===== config.mk =====
export PLATFORM = ihp-sg13g2
export DESIGN_NAME = bf_mem_arbiter
export DESIGN_NICKNAME = d
export VERILOG_FILES = /design/src/rtl/bf_mem_arbiter.sv
export SDC_FILE = /design/constraint.sdc
export NUM_CORES = 1
export LEC_CHECK = 0
export BUFFER_PORTS_ARGS = -buffer_cell sg13g2_buf_2
export CAP_MARGIN = 10
export CORE_MARGIN = 20
export CORE_UTILIZATION = 40
export CTS_CLUSTER_SIZE = 7
export DETAILED_ROUTE_END_ITERATION = 10
export SYNTH_ARGS = -nofsm -noshare
export SYNTH_HDL_FRONTEND = slang
export SYNTH_SLANG_ARGS = --single-unit
export TNS_END_PERCENT = 50

===== constraint.sdc =====
create_clock -name clk -period 1.5 [get_ports clk]
set_input_delay 0.3 -clock clk [delete_from_list [all_inputs] [get_ports clk]]
set_output_delay 0.3 -clock clk [all_outputs]
set_load 0.05 [all_outputs]

===== src/rtl/bf_mem_arbiter.sv =====
// bf_mem_arbiter
//   Merges the bfcpu instruction-fetch port (i_*) and data port (d_*) onto one
//   shared memory port (m_*). Round-robin arbitration between the two ports,
//   the 8-bit data address is mapped into the 256-byte window at
//   DATA_BASE[15:8], and a watchdog ends a transaction that never sees m_ack.
//
// Parameters
//   DATA_BASE  base of the data window (only bits [15:8] are used)
//   TIMEOUT    cycles to wait for m_ack before giving up (2..65535)
//
// Ports
//   clk, rst_n            rising-edge clock, asynchronous active-low reset
//   i_req, i_addr         instruction read request (level) and address
//   i_ack, i_rdata        one-cycle completion pulse, fetched byte (held)
//   d_req, d_dir          data request (level), 1 = write
//   d_addr, d_wdata       data address (window offset) and write data
//   d_ack, d_rdata        one-cycle completion pulse, read byte (held)
//   m_req, m_dir          shared memory request (level) and direction
//   m_addr, m_wdata       shared memory address and write data
//   m_ack, m_rdata        memory completion; m_rdata valid with m_ack
//   err                   sticky timeout flag, cleared only by reset
//   dbg_state             current FSM state encoding
//
// Handshake: a requester raises req with stable address/dir/wdata and keeps
// them stable until it samples ack=1; ack is a single-cycle pulse. The ACK
// state between completion and IDLE gives the requester one cycle to drop or
// replace req, so a req still high on the ack edge is never served twice.
// On the memory side m_req is held with stable m_addr/m_dir/m_wdata until the
// memory returns m_ack (or the watchdog expires); m_ack outside a busy state
// is ignored.
module bf_mem_arbiter #(
    parameter logic [15:0] DATA_BASE = 16'hFF00,
    parameter int unsigned TIMEOUT   = 64
) (
    input  logic        clk,
    input  logic        rst_n,
    input  logic        i_req,
    input  logic [15:0] i_addr,
    output logic        i_ack,
    output logic [7:0]  i_rdata,
    input  logic        d_req,
    input  logic        d_dir,
    input  logic [7:0]  d_addr,
    input  logic [7:0]  d_wdata,
    output logic        d_ack,
    output logic [7:0]  d_rdata,
    output logic        m_req,
    output logic        m_dir,
    output logic [15:0] m_addr,
    output logic [7:0]  m_wdata,
    input  logic        m_ack,
    input  logic [7:0]  m_rdata,
    output logic        err,
    output logic [2:0]  dbg_state
);

    typedef enum logic [2:0] {
        ST_IDLE   = 3'd0,
        ST_BUSY_I = 3'd1,
        ST_BUSY_D = 3'd2,
        ST_ACK_I  = 3'd3,
        ST_ACK_D  = 3'd4
    } state_t;

    // Counter value on the last cycle the memory is allowed to answer.
    localparam logic [15:0] TMO_LAST = 16'(TIMEOUT - 1);

    state_t      state_q, state_nx;
    logic        last_d_q, last_d_nx;   // 1: data port was granted most recently
    logic [15:0] cnt_q, cnt_nx;
    logic        m_dir_nx;
    logic [15:0] m_addr_nx;
    logic [7:0]  m_wdata_nx;
    logic [7:0]  i_rdata_nx, d_rdata_nx;
    logic        err_nx;
    logic        grant_i;

    always_comb begin
        state_nx   = state_q;
        last_d_nx  = last_d_q;
        cnt_nx     = cnt_q;
        m_dir_nx   = m_dir;
        m_addr_nx  = m_addr;
        m_wdata_nx = m_wdata;
        i_rdata_nx = i_rdata;
        d_rdata_nx = d_rdata;
        err_nx     = err;
        // Instruction port wins when alone, or when contested and the data
        // port had the previous grant.
        grant_i    = i_req && (!d_req || last_d_q);

        case (state_q)
            ST_IDLE: begin
                if (grant_i) begin
                    state_nx   = ST_BUSY_I;
                    m_addr_nx  = i_addr;
                    m_dir_nx   = 1'b0;
                    m_wdata_nx = 8'h00;
                    cnt_nx     = 16'd0;
                    last_d_nx  = 1'b0;
                end else if (d_req) begin
                    state_nx   = ST_BUSY_D;
                    m_addr_nx  = {DATA_BASE[15:8], d_addr};
                    m_dir_nx   = d_dir;
                    m_wdata_nx = d_wdata;
                    cnt_nx     = 16'd0;
                    last_d_nx  = 1'b1;
                end
            end
            ST_BUSY_I: begin
                // m_ack takes priority over an expiry on the same cycle.
                if (m_ack) begin
                    i_rdata_nx = m_rdata;
                    state_nx   = ST_ACK_I;
                end else if (cnt_q == TMO_LAST) begin
                    i_rdata_nx = 8'hFF;
                    err_nx     = 1'b1;
                    state_nx   = ST_ACK_I;
                end else if (cnt_q != 16'hFFFF) begin
                    cnt_nx = cnt_q + 16'd1;
                end
            end
            ST_BUSY_D: begin
                if (m_ack) begin
                    if (!m_dir) d_rdata_nx = m_rdata;
                    state_nx = ST_ACK_D;
                end else if (cnt_q == TMO_LAST) begin
                    if (!m_dir) d_rdata_nx = 8'hFF;
                    err_nx   = 1'b1;
                    state_nx = ST_ACK_D;
                end else if (cnt_q != 16'hFFFF) begin
                    cnt_nx = cnt_q + 16'd1;
                end
            end
            ST_ACK_I, ST_ACK_D: begin
                state_nx = ST_IDLE;
            end
            default: begin
                state_nx = ST_IDLE;
            end
        endcase
    end

    always_ff @(posedge clk or negedge rst_n) begin
        if (!rst_n) begin
            state_q  <= ST_IDLE;
            last_d_q <= 1'b1;
            cnt_q    <= 16'd0;
            m_dir    <= 1'b0;
            m_addr   <= 16'h0000;
            m_wdata  <= 8'h00;
            i_rdata  <= 8'h00;
            d_rdata  <= 8'h00;
            err      <= 1'b0;
        end else begin
            state_q  <= state_nx;
            last_d_q <= last_d_nx;
            cnt_q    <= cnt_nx;
            m_dir    <= m_dir_nx;
            m_addr   <= m_addr_nx;
            m_wdata  <= m_wdata_nx;
            i_rdata  <= i_rdata_nx;
            d_rdata  <= d_rdata_nx;
            err      <= err_nx;
        end
    end

    // Pure decodes of the state register: no input reaches an output without
    // passing through a flop, and reset drops m_req asynchronously.
    assign m_req     = (state_q == ST_BUSY_I) || (state_q == ST_BUSY_D);
    assign i_ack     = (state_q == ST_ACK_I);
    assign d_ack     = (state_q == ST_ACK_D);
    assign dbg_state = state_q;

endmodule


[Yosys cells after proc, flatten, opt, wreduce, memory -nomap -nowiden]
Cells that the tools add are included.
Word-level totals
  word-level logic and storage cells: 67
  output and inout port bits: 48
  register bits: 62
Cells by class
  reduce and logical (&&, ||, !) cells: 15
  equal/unequal tests: 14
  bitwise logic cells: 1
  add/subtract/negate cells: 1
  muxes and demuxes: 27
Operator list (number)
  16-bit two-way mux: 7
  8-bit two-way mux: 8
  16-bit one-hot mux with 2 select lines: 1
  3-bit two-way mux: 6
  16-bit by 1-bit adder with 16-bit output, second input constant: 1
  16-bit by 6-bit equality test with 1-bit output, second input constant: 1
  16-bit != test, second input constant: 1
  3-bit != test, second input constant: 3
  3-bit one-hot mux with 3 select lines: 1
  2-bit != test, second input constant: 4
  3-bit by 2-bit equality test with 1-bit output, second input constant: 2
  3-bit AND reduction: 2
  2-bit nonzero test: 3
  5-bit AND reduction: 1
  1-bit two-way mux: 4
  2-bit AND reduction: 2
  4-bit AND reduction: 1
  3-bit by 1-bit equality test with 1-bit output, second input constant: 1
  3-bit equality test, second input constant: 1
  3-bit logical NOT: 1
  1-bit logical OR: 2
  2-bit by 1-bit != test with 1-bit output, second input constant: 1
  2-bit OR reduction: 1
  1-bit logical AND: 1
  other kinds (2): 2

[Depth between registers and ports, before layout]
Gate-level depths: netlist (run 1).
  depth in word-level cells: 5
  mapped depth: 7

[Least setup slack after synthesis (run 1)]
OpenSTA, ideal clock, no wires.
  path kind: reg-to-reg
  start point: register state_q[0] (netlist: dbg_state[0])
  end point: register cnt_q[10]
  setup time: 119 ps
  path buffers: 0
  data arrival time: 1168 ps
  period minus slack after synthesis: 1287 ps
  slack: 213 ps
  cell stages (with the launch flop): 6
  cells stage by stage: dfrbpq_1 > xnor2_1 > nor3_1 > nand4_1 > mux2_1 > a21o_1
On the way
  cells in the longest elaborated chain, start to end: 4
  elaborated cells between the ends (all ways): 11
RTL lines
  start, declared: line 68  | state_t state_q, state_nx;
  start signal, assigned: line 156  | state_q <= state_nx;
  3-bit by 1-bit equality test with 1-bit output / 3-bit by 2-bit equality test with 1-bit output (equally long branches): line 92  | case (state_q)
  2-bit OR reduction (no source line)
  2-bit by 1-bit != test with 1-bit output (no source line) (tied with other cells)
  5-bit AND reduction (no source line)
  end signal, assigned: line 158  | cnt_q <= cnt_nx;
  end, declared: line 70  | logic [15:0] cnt_q, cnt_nx;
Parallel ways exist; a longest one is shown, timed or not.
A chain may end at the register's enable or synchronous reset.

[Final worst setup path (run 1)]
  start point: register cnt_q[6]
  end point: register i_rdata[0]
On the way
  cells in the longest elaborated chain, start to end: 3
RTL lines
  16-bit by 6-bit equality test with 1-bit output: line 115  | end else if (cnt_q == TMO_LAST) begin
  2-bit nonzero test (no source line)
  2-bit AND reduction (no source line)
  end signal, assigned: line 162  | i_rdata <= i_rdata_nx;
  end, declared: line 40  | output logic [7:0] i_rdata,
Every way passes these cells.

==> results.cfg, run 1 <==
[global_routing]
grt_max_degree = 17
grt_usage_pct = 6.50
grt_pass1_vias = 2797
grt.overflow.total = 0
grt_pass1_wl_mm = 18.2
antenna_found_initial = 0

[layout]
final_cell_mix = buf_2 (95), inv_1 (64), dfrbpq_1 (62)
drive_gt1_share_pct = 24.9
multi_input_area_mm2 = 0.00203
final_common_cell = buf_2
antenna_cells = 0
synthToLayoutAreaGrowth_pct = 24.7
layout.nets = 507
seq_area_mm2 = 0.00304
final_util_pct = 52.1
fillers = 764

[clock_network]
cts_hold_buf = 0
cts_tree = done
cts_made_buffers = 17
cts_resized = 0
cts_setup_buffers = 0
clk_latency_ns = 0.33
cts_htree_levels = 4
clock-sinks = 62
cts_buffer_depth = 2
cts_root_buffer = buf_4
path_clk_slew_ns = 0.03

[synth]
ys_warn_count = 1
ys_types = 29
synth_nets = 374
netlist_top_cells_area = dfrbpq_1 (55%), mux2_1 (6.9%), inv_1 (6.1%)
ys_ff_latch = 62
synthCells = 328
avgSynthCellArea_um2 = 16.9
seq_area_frac_synth_pct = 54.8
synth_largest_area_cell = dfrbpq_1
netlist_area_mm2 = 0.00555
synth_top_cell_area_share_pct = 54.8

[die]
io-pin-count = 94
rows = 30
die_width_um = 158
coreArea_mm2 = 0.0133
tap_cells = 0
die_h_um = 158
die-area_mm2 = 0.0249
initial_core_util_pct = 41.8

[sta]
finClkSkew_ns = 0.00270
drv_fanout = 1
fmax_mhz = 723
slew_violations = 0
tightest_slew_ns = 0.466
period_share_pct = 92.3
tns_ns = 0
finalSetupViolCount = 0
relSlewSlack_pct = 81.4
whs_ns = 0.140
rsz0062_at_grt = no
fin_crit_ns = 1.38
final_hold_viol_count = 0

[setup_path]
worstSetupPathType = register to register
reg2reg_from = cnt_q[6]$_DFFE_PN0P_
path_max_fanout = 8
worst_setup_path_start_kind = register
critPathArrivalTime_ns = 1.57
crit_start = cnt_q[6]$_DFFE_PN0P_
crit_chain = or4_1 -> nor4_2 -> and2_1 -> o21ai_1 -> a22oi_1
crit_required_ns = 1.68
cp-end-kind = register
cp_slowest_cell = o21ai_1
slowest_delay_ns = 0.26

[power]
p_leak_nw = 436
p_per_area_mw_per_mm2 = 1040
vdd.ir_drop.worst_uv = 9920

[outcome]
violations = max-fanout violations
status = complete, but fails checks

[route]
drtPass1Iterations = 4
drt_iter0_drc = 110
wl_mm = 11.8
num_vias = 2673
viasPerCell = 5.80
ant_nets = 0
wl_per_cell_um = 25.5
drc = 0

[placement]
place_hpwl_mm = 9.40
routabilityCongestion = 0.453
io_buffers = 93

[hold_path]
holdCritStartpoint = d_wdata[6]
hp-class = input pin to register

[run]
cap_violations = 0
per-stage QoR:
stage	worst slack [ns]	cells	instance area [µm²]	power, mW
after floorplan	0.213	328	5550	5.14
after global placement	0.173	442	6510	5.91
after detailed placement	0.132	442	6510	5.95
after CTS	0.123	461	6920	7.23
after global routing	0.00358	461	6920	7.53
final	0.116	461	6920	7.17
final cells by class:
type	instances	area share, %
Clock inverter	2	0.157
Inverter	62	4.88
Sequential cell	62	43.9
Clock buffer	17	5.67
Multi-Input combinational cell	191	29.3
Timing Repair Buffer	127	16.1
cells by family after synthesis:
group / Yosys count / share of synthesized area (%)
flip-flops: 62 / 54.8
AND/OR/NAND/NOR: 102 / 17.0
AO/OA/AOI/OAI: 67 / 12.4
multiplexers: 21 / 6.87
XOR/XNOR: 1 / 0.262
buffers and inverters: 75 / 8.67
flip-flops by register name (all words and copies together) (netlist names):
| name | flops |
|---|---|
| cnt_q | 16 |
| m_addr | 16 |
| d_rdata | 8 |
| i_rdata | 8 |
| m_wdata | 8 |
| dbg_state | 3 |
| err | 1 |
| last_d_q | 1 |
| m_dir | 1 |
cell usage after synthesis, drive strengths merged:
cell    count
or3         3
or2         4
nor2       20
nand3b      2
xnor2       1
dfrbpq     62
nor4        3
nand2b      2
o21ai      24
and3        6
mux2       21
nand2      15
and4        1
and2       11
a21o        7
inv        62
or4         1
nor3        7
a221oi      1
buf        13
a22oi      27
nand4       7
a21oi       8
nand3      20
power breakdown:
part | switching [mW] | internal [mW]
registers | 0.243 | 3.07
logic | 1.75 | 0.840
clock network | 0.456 | 0.805
path summary, 6_finish.rpt:
path | to | slack, ns | depth (start not counted)
max in group asynchronous | m_addr[11]$_DFFE_PN0P_ | 0.86 | 3
worst max register to register | i_rdata[0]$_DFFE_PN0P_ | 0.12 | 5
worst max-delay path | i_rdata[0]$_DFFE_PN0P_ | 0.12 | 5
min in group asynchronous | m_addr[2]$_DFFE_PN0P_ | 0.29 | 2
worst min-delay path | m_wdata[6]$_DFFE_PN0P_ | 0.14 | 3
worst min register to register | err$_DFFE_PN0P_ | 0.28 | 1
metal layers:
metal / wire (µm) / global-route usage, %
Metal5: 0 / 0
Metal4: 143 / 0
Metal3: 5080 / 10.0
Metal2: 6530 / 16.8
worst max-delay path, delay by kind of cell (launching register included):
family          cells  cell delay [ns]
compound gates      2             0.41
flops               1             0.22
simple gates        3             0.63
Note: power is estimated with default switching activity, not from simulation.
==> inputs of run 2 (changes only) <==
--- a/config.mk
+++ b/config.mk
@@ -11,6 +11,7 @@
 export CORE_UTILIZATION = 40
 export CTS_CLUSTER_SIZE = 7
 export DETAILED_ROUTE_END_ITERATION = 10
+export PLACE_DENSITY = 0.67
 export SYNTH_ARGS = -nofsm -noshare
 export SYNTH_HDL_FRONTEND = slang
 export SYNTH_SLANG_ARGS = --single-unit
==> constraint.sdc (replaced) <==
create_clock -name clk -period 1.2 [get_ports clk]
set_input_delay 0.24 -clock clk [delete_from_list [all_inputs] [get_ports clk]]
set_output_delay 0.24 -clock clk [all_outputs]
set_load 0.05 [all_outputs]
==> run 2 against run 1 <==
Net effect:
- the flow finishes with violations (max-fanout violations, negative setup slack)
- final cell count is 13% higher
- critical path depth is 2 higher
- clock power is 38% higher
- utilization is 4.9 points higher
- clock-buffer cell count is 13 higher
- non-clock buffer count is 49 higher
- fmax is 13% higher
- sequential power is 24% higher
- critical path type unchanged
- largest cell class unchanged
==> results.cfg, run 2 (same netlist as run 1, synthesis figures left out) <==
[sta]
drv_fanout = 1
period_share_pct = 102
tightest_slew_ns = 0.258
fin_crit_ns = 1.23
final_hold_viol_count = 0
rsz0062_at_grt = yes
finClkSkew_ns = 0.00326
slew_violations = 0
relSlewSlack_pct = 89.7
setup_slack_ns = -0.0282
fmax_mhz = 814
finalSetupViolCount = 4

[layout]
final_area_mm2 = 0.00757
final_cell_mix = buf_2 (104), buf_1 (72), inv_1 (64)
finalNonFillerCells = 523
final_common_cell = buf_2
multi_input_area_mm2 = 0.00208
antenna_cells = 0
drive_gt1_share_pct = 29.6
layout.nets = 556
seq_area_mm2 = 0.00305
final_util_pct = 57.0
fillers = 724
synthToLayoutAreaGrowth_pct = 36.5
top_regs = cnt_q: 16 flops, m_addr: 16 flops

[clock_network]
cts_made_buffers = 17
cts_root_buffer = buf_4
clk_latency_ns = 0.33
cts_tree = done
cts_hold_buf = 0
cts_buffer_depth = 2
clock-sinks = 62
cts_htree_levels = 4
path_clk_slew_ns = 0.03

[power]
total_power_mw = 9.54
p_leak_nw = 407
p_per_area_mw_per_mm2 = 1260
vdd.ir_drop.worst_uv = 17700

[setup_path]
path_max_fanout = 8
crit_chain = or4_1 -> nor4_2 -> a221oi_1 -> buf_4 -> buf_8 -> a22oi_1 -> o21ai_1
worstRegToRegCells = 7
worstSetupPathType = register to register
cp-end-kind = register
crit_family = simple AND/OR/NAND/NOR gates
crit_required_ns = 1.41
crit_cells = 7
worst_setup_path_start_kind = register
crit_buf_inv = 2
cp_slowest_cell = or4_1
critPathArrivalTime_ns = 1.43
slowest_delay_ns = 0.21

[placement]
place_hpwl_mm = 9.86
io_buffers = 93
placed_area_mm2 = 0.00686
place_inst = 480
routabilityCongestion = 0.453

[route]
drtPass1Iterations = 4
wl_per_cell_um = 24.0
wl_mm = 12.5
metal4WireLength_um = 154
num_vias = 2877
drc = 0
ant_nets = 0
wl_metal2_mm = 7.02
wl_metal3_mm = 5.35
drt_iter0_drc = 111
viasPerCell = 5.50

[die]
die_h_um = 158
rows = 30
die-area_mm2 = 0.0249
die_width_um = 158
tap_cells = 0
io-pin-count = 94
initial_core_util_pct = 41.8
coreArea_mm2 = 0.0133

[global_routing]
grt.overflow.total = 0
antenna_found_initial = 0
grt_max_degree = 17
grt_pass1_wl_mm = 19.1
grt_usage_pct = 6.81
grt_pass1_vias = 3024

[outcome]
violations = max-fanout violations, negative setup slack
status = complete, but fails checks

[hold_path]
hp-class = input pin to register
whs_path_depth = 3

[run]
cap_violations = 0
==> run 2: cell count changes in the layout (fill, tap and decap cells not counted), sizes merged <==
cell,delta
buf,+62
==> run 2: final cells by class <==
| cell class | instances | share of cell area, % |
|---|---|---|
| clock buffers | 30 | 6.42 |
| clock inverters | 2 | 0.144 |
| inverters | 62 | 4.46 |
| multi-input cells | 191 | 27.5 |
| flip-flops and latches | 62 | 40.3 |
| repair buffers | 176 | 21.2 |
==> run 2: power breakdown <==
part	switching [mW]	internal, mW	total, mW
sequential	0.261	3.86	4.12
clock	0.614	1.13	1.74
combinational	2.34	1.34	3.68
==> run 2: final timing paths <==
path,start,endpoint,slack [ns]
setup / recovery,cnt_q[6]$_DFFE_PN0P_,cnt_q[2]$_DFFE_PN0P_,-0.03
min in group asynchronous,rst_n,m_dir$_DFFE_PN0P_,0.15
setup reg to reg,cnt_q[6]$_DFFE_PN0P_,cnt_q[2]$_DFFE_PN0P_,-0.03
hold / removal,d_wdata[7],m_wdata[7]$_DFFE_PN0P_,0.08
hold reg to reg,m_addr[8]$_DFFE_PN0P_,m_addr[8]$_DFFE_PN0P_,0.29
max in group asynchronous,rst_n,cnt_q[1]$_DFFE_PN0P_,0.72
==> run 2: tightest hold or removal path, cell delays in order <==
cell and delay (ns):
buf_2 0.06, nand3_1 0.04, o21ai_1 0.04
==> run 2: stage by stage <==
stage / worst slack [ns] / hold WS, ns / setup TNS (ns)
after floorplan: 0.0110 / 0.292 / 0
after global placement: 0.0162 / 0.275 / 0
after detailed placement: -0.0626 / 0.275 / -0.340
after CTS: -0.0186 / 0.0672 / -0.0425
after global routing: -0.101 / 0.0536 / -1.54
final: -0.0282 / 0.0775 / -0.0393
==> run 2: repair_timing <==
item	in CTS	in global routing
resized for setup	5	24
setup buffers	8	4
pin swaps	9	24
setup endpoints to repair	20	44
==> run 2: metal layers <==
metal | track usage (%) | vias to the layer above | part of all wire, %
Metal1 | - | 1546 | -
Metal2 | 17.3 | 1305 | 56
Metal3 | 10.7 | 26 | 43
Metal4 | 0 | 0 | 1.2
Metal5 | 0 | - | 0
==> inputs of run 3 (changes only) <==
--- a/config.mk
+++ b/config.mk
@@ -11,7 +11,9 @@
 export CORE_UTILIZATION = 40
 export CTS_CLUSTER_SIZE = 7
 export DETAILED_ROUTE_END_ITERATION = 10
+export MAX_ROUTING_LAYER = Metal4
 export PLACE_DENSITY = 0.67
+export SETUP_SLACK_MARGIN = 0.4
 export SYNTH_ARGS = -nofsm -noshare
 export SYNTH_HDL_FRONTEND = slang
 export SYNTH_SLANG_ARGS = --single-unit
==> run 3 against run 2 <==
Net effect:
- die area did not move
- non-clock buffer count rose by 21
- the flow still finishes with violations (max-fanout violations, negative setup slack)
- largest cell class unchanged
- critical path depth did not move
- final cell count rose by 4.0%
- fmax fell by 1.5%
==> results.cfg, run 3 (same netlist as run 1, synthesis figures left out) <==
[route]
drc = 0
ant_nets = 0
viasPerCell = 5.84
metal4WireLength_um = 732
wl_per_cell_um = 26.9
drt_iter0_drc = 153
num_vias = 3175
drtPass1Iterations = 5
wl_mm = 14.7
wl_metal3_mm = 5.66
wl_metal2_mm = 8.26

[outcome]
violations = max-fanout violations, negative setup slack
status = complete, but fails checks

[sta]
setup_slack_ns = -0.0466
drv_fanout = 1
rsz0062_at_grt = yes
whs_ns = 0.0803
fin_crit_ns = 1.25
fmax_mhz = 802
finalSetupViolCount = 27
slew_violations = 0
final_hold_viol_count = 0
tightest_slew_ns = 0.246
relSlewSlack_pct = 90.2
finClkSkew_ns = 0.00432
period_share_pct = 104

[power]
p_leak_nw = 381
total_power_mw = 11.2
p_seq_share_pct = 38.8
p_int_mw = 7.64
pwr-share-comb_pct = 45.6
p_switching_mw = 3.60
vdd.ir_drop.worst_uv = 21200
p_per_area_mw_per_mm2 = 1300
p_sw_share_pct = 32.1
clkPwrFrac_pct = 15.6

[hold_path]
hp-class = input pin to register
worstHoldEndpoint = m_addr[8]$_DFFE_PN0P_
whs_path_depth = 3
holdCritStartpoint = i_addr[8]

[layout]
final_util_pct = 65.3
synthToLayoutAreaGrowth_pct = 56.4
layout.nets = 577
drive_gt1_share_pct = 37.7
final_common_cell = buf_1
final_cell_mix = buf_1 (82), buf_8 (67), buf_2 (66)
antenna_cells = 0
top_regs = cnt_q: 16 flops, m_addr: 16 flops

[die]
initial_core_util_pct = 41.8
coreArea_mm2 = 0.0133
die_h_um = 158
die_width_um = 158
io-pin-count = 94
tap_cells = 0
die-area_mm2 = 0.0249
rows = 30

[clock_network]
clk_latency_ns = 0.33
path_clk_slew_ns = 0.03
cts_made_buffers = 17
cts_root_buffer = buf_4
clock-sinks = 62
cts_buffer_depth = 2
cts_tree = done
cts_hold_buf = 0
cts_htree_levels = 4

[setup_path]
crit_family = simple AND/OR/NAND/NOR gates
worst_setup_path_start_kind = register
slowest_delay_ns = 0.21
path_max_fanout = 5
cp_slowest_cell = nand3_1
reg2reg_from = dbg_state[1]$_DFFE_PN0P_
reg2reg_to = cnt_q[8]$_DFFE_PN0P_
crit_required_ns = 1.41
cp-end-kind = register
cpMostUsedCell = buf_2
reg2reg_setup_slack_ns = -0.05
worstSetupPathType = register to register
critPathArrivalTime_ns = 1.46
worstRegToRegCells = 7
crit_buf_inv = 2
crit_chain = xnor2_1 -> buf_2 -> nor3_2 -> nand3_1 -> buf_2 -> mux2_1 -> o21ai_1

[placement]
routabilityCongestion = 0.553
io_buffers = 93
place_hpwl_mm = 9.68

[global_routing]
grt.overflow.total = 0
grt_usage_pct = 9.74
grt_pass1_vias = 3048
antenna_found_initial = 0
grt_pass1_wl_mm = 19.6
grt_max_degree = 17

[run]
cap_violations = 0
run 3: changes by cell type in the layout (fill, tap and decap cells not counted), moves of 5 or more:
cell / delta
dfrbpq_1: -33
buf_2: -38
buf_1: +10
dfrbpq_2: +33
buf_16: +5
buf_8: +46
run 3: power groups by stage:
stage	Sequential, mW	Clock, mW	Combinational, mW
after floorplan	5.16	0	1.40
after detailed placement	4.14	0	3.46
after CTS	4.11	1.76	4.01
after global placement	4.12	0	3.41
final	4.36	1.76	5.12
after global routing	4.41	1.86	5.42
run 3: final cells by class:
cell class,count,area [µm²]
inverters,62,341
flip-flops and latches,62,3110
clock inverters,2,10.9
fillers,596,4610
multi-input cells,191,2110
clock buffers,30,486
repair buffers,197,2620
run 3: worst max path at each step:
stage,start,endpoint,cells past startpoint
final,dbg_state[1]$_DFFE_PN0P_,cnt_q[8]$_DFFE_PN0P_,7
after global routing,dbg_state[1]$_DFFE_PN0P_,cnt_q[8]$_DFFE_PN0P_,7
after CTS,cnt_q[6]$_DFFE_PN0P_,cnt_q[5]$_DFFE_PN0P_,7
after detailed placement,cnt_q[6]$_DFFE_PN0P_,cnt_q[9]$_DFFE_PN0P_,7
after global placement,cnt_q[6]$_DFFE_PN0P_,cnt_q[10]$_DFFE_PN0P_,7
after floorplan,cnt_q[6]$_DFFE_PN0P_,cnt_q[0]$_DFFE_PN0P_,7
run 3: through the flow:
step                instances  instance area, µm²  setup TNS [ns]  setup slack (ns)
floorplan                 328                5630               0            0.0405
global placement          467                6760         -0.0299           -0.0158
detailed placement        468                6770         -0.0694           -0.0395
CTS                       528                7770               0            0.0286
global route              544                8670           -3.14            -0.141
finish                    544                8670          -0.479           -0.0466
run 3: worst register-to-register path: stages, from the launching register on:
cell and delay, ns:
dfrbpq_2 0.20, xnor2_1 0.11, buf_2 0.10, nor3_2 0.19
nand3_1 0.21, buf_2 0.14, mux2_1 0.14, o21ai_1 0.04
run 3: timing repair:
action | CTS | global route
gates resized for setup | 48 | 132
setup buffers | 28 | 16
endpoints found under the setup margin | 109 | 109
pin swaps | 30 | 24
run 3: routing by layer:
| metal | global-route usage [%] | vias to the layer above | part of all wire, % |
|---|---|---|---|
| Metal1 | - | 1580 | - |
| Metal2 | 18.9 | 1472 | 56 |
| Metal3 | 10.2 | 123 | 39 |
| Metal4 | 0 | 0 | 5.0 |
| Metal5 | - | - | 0 |
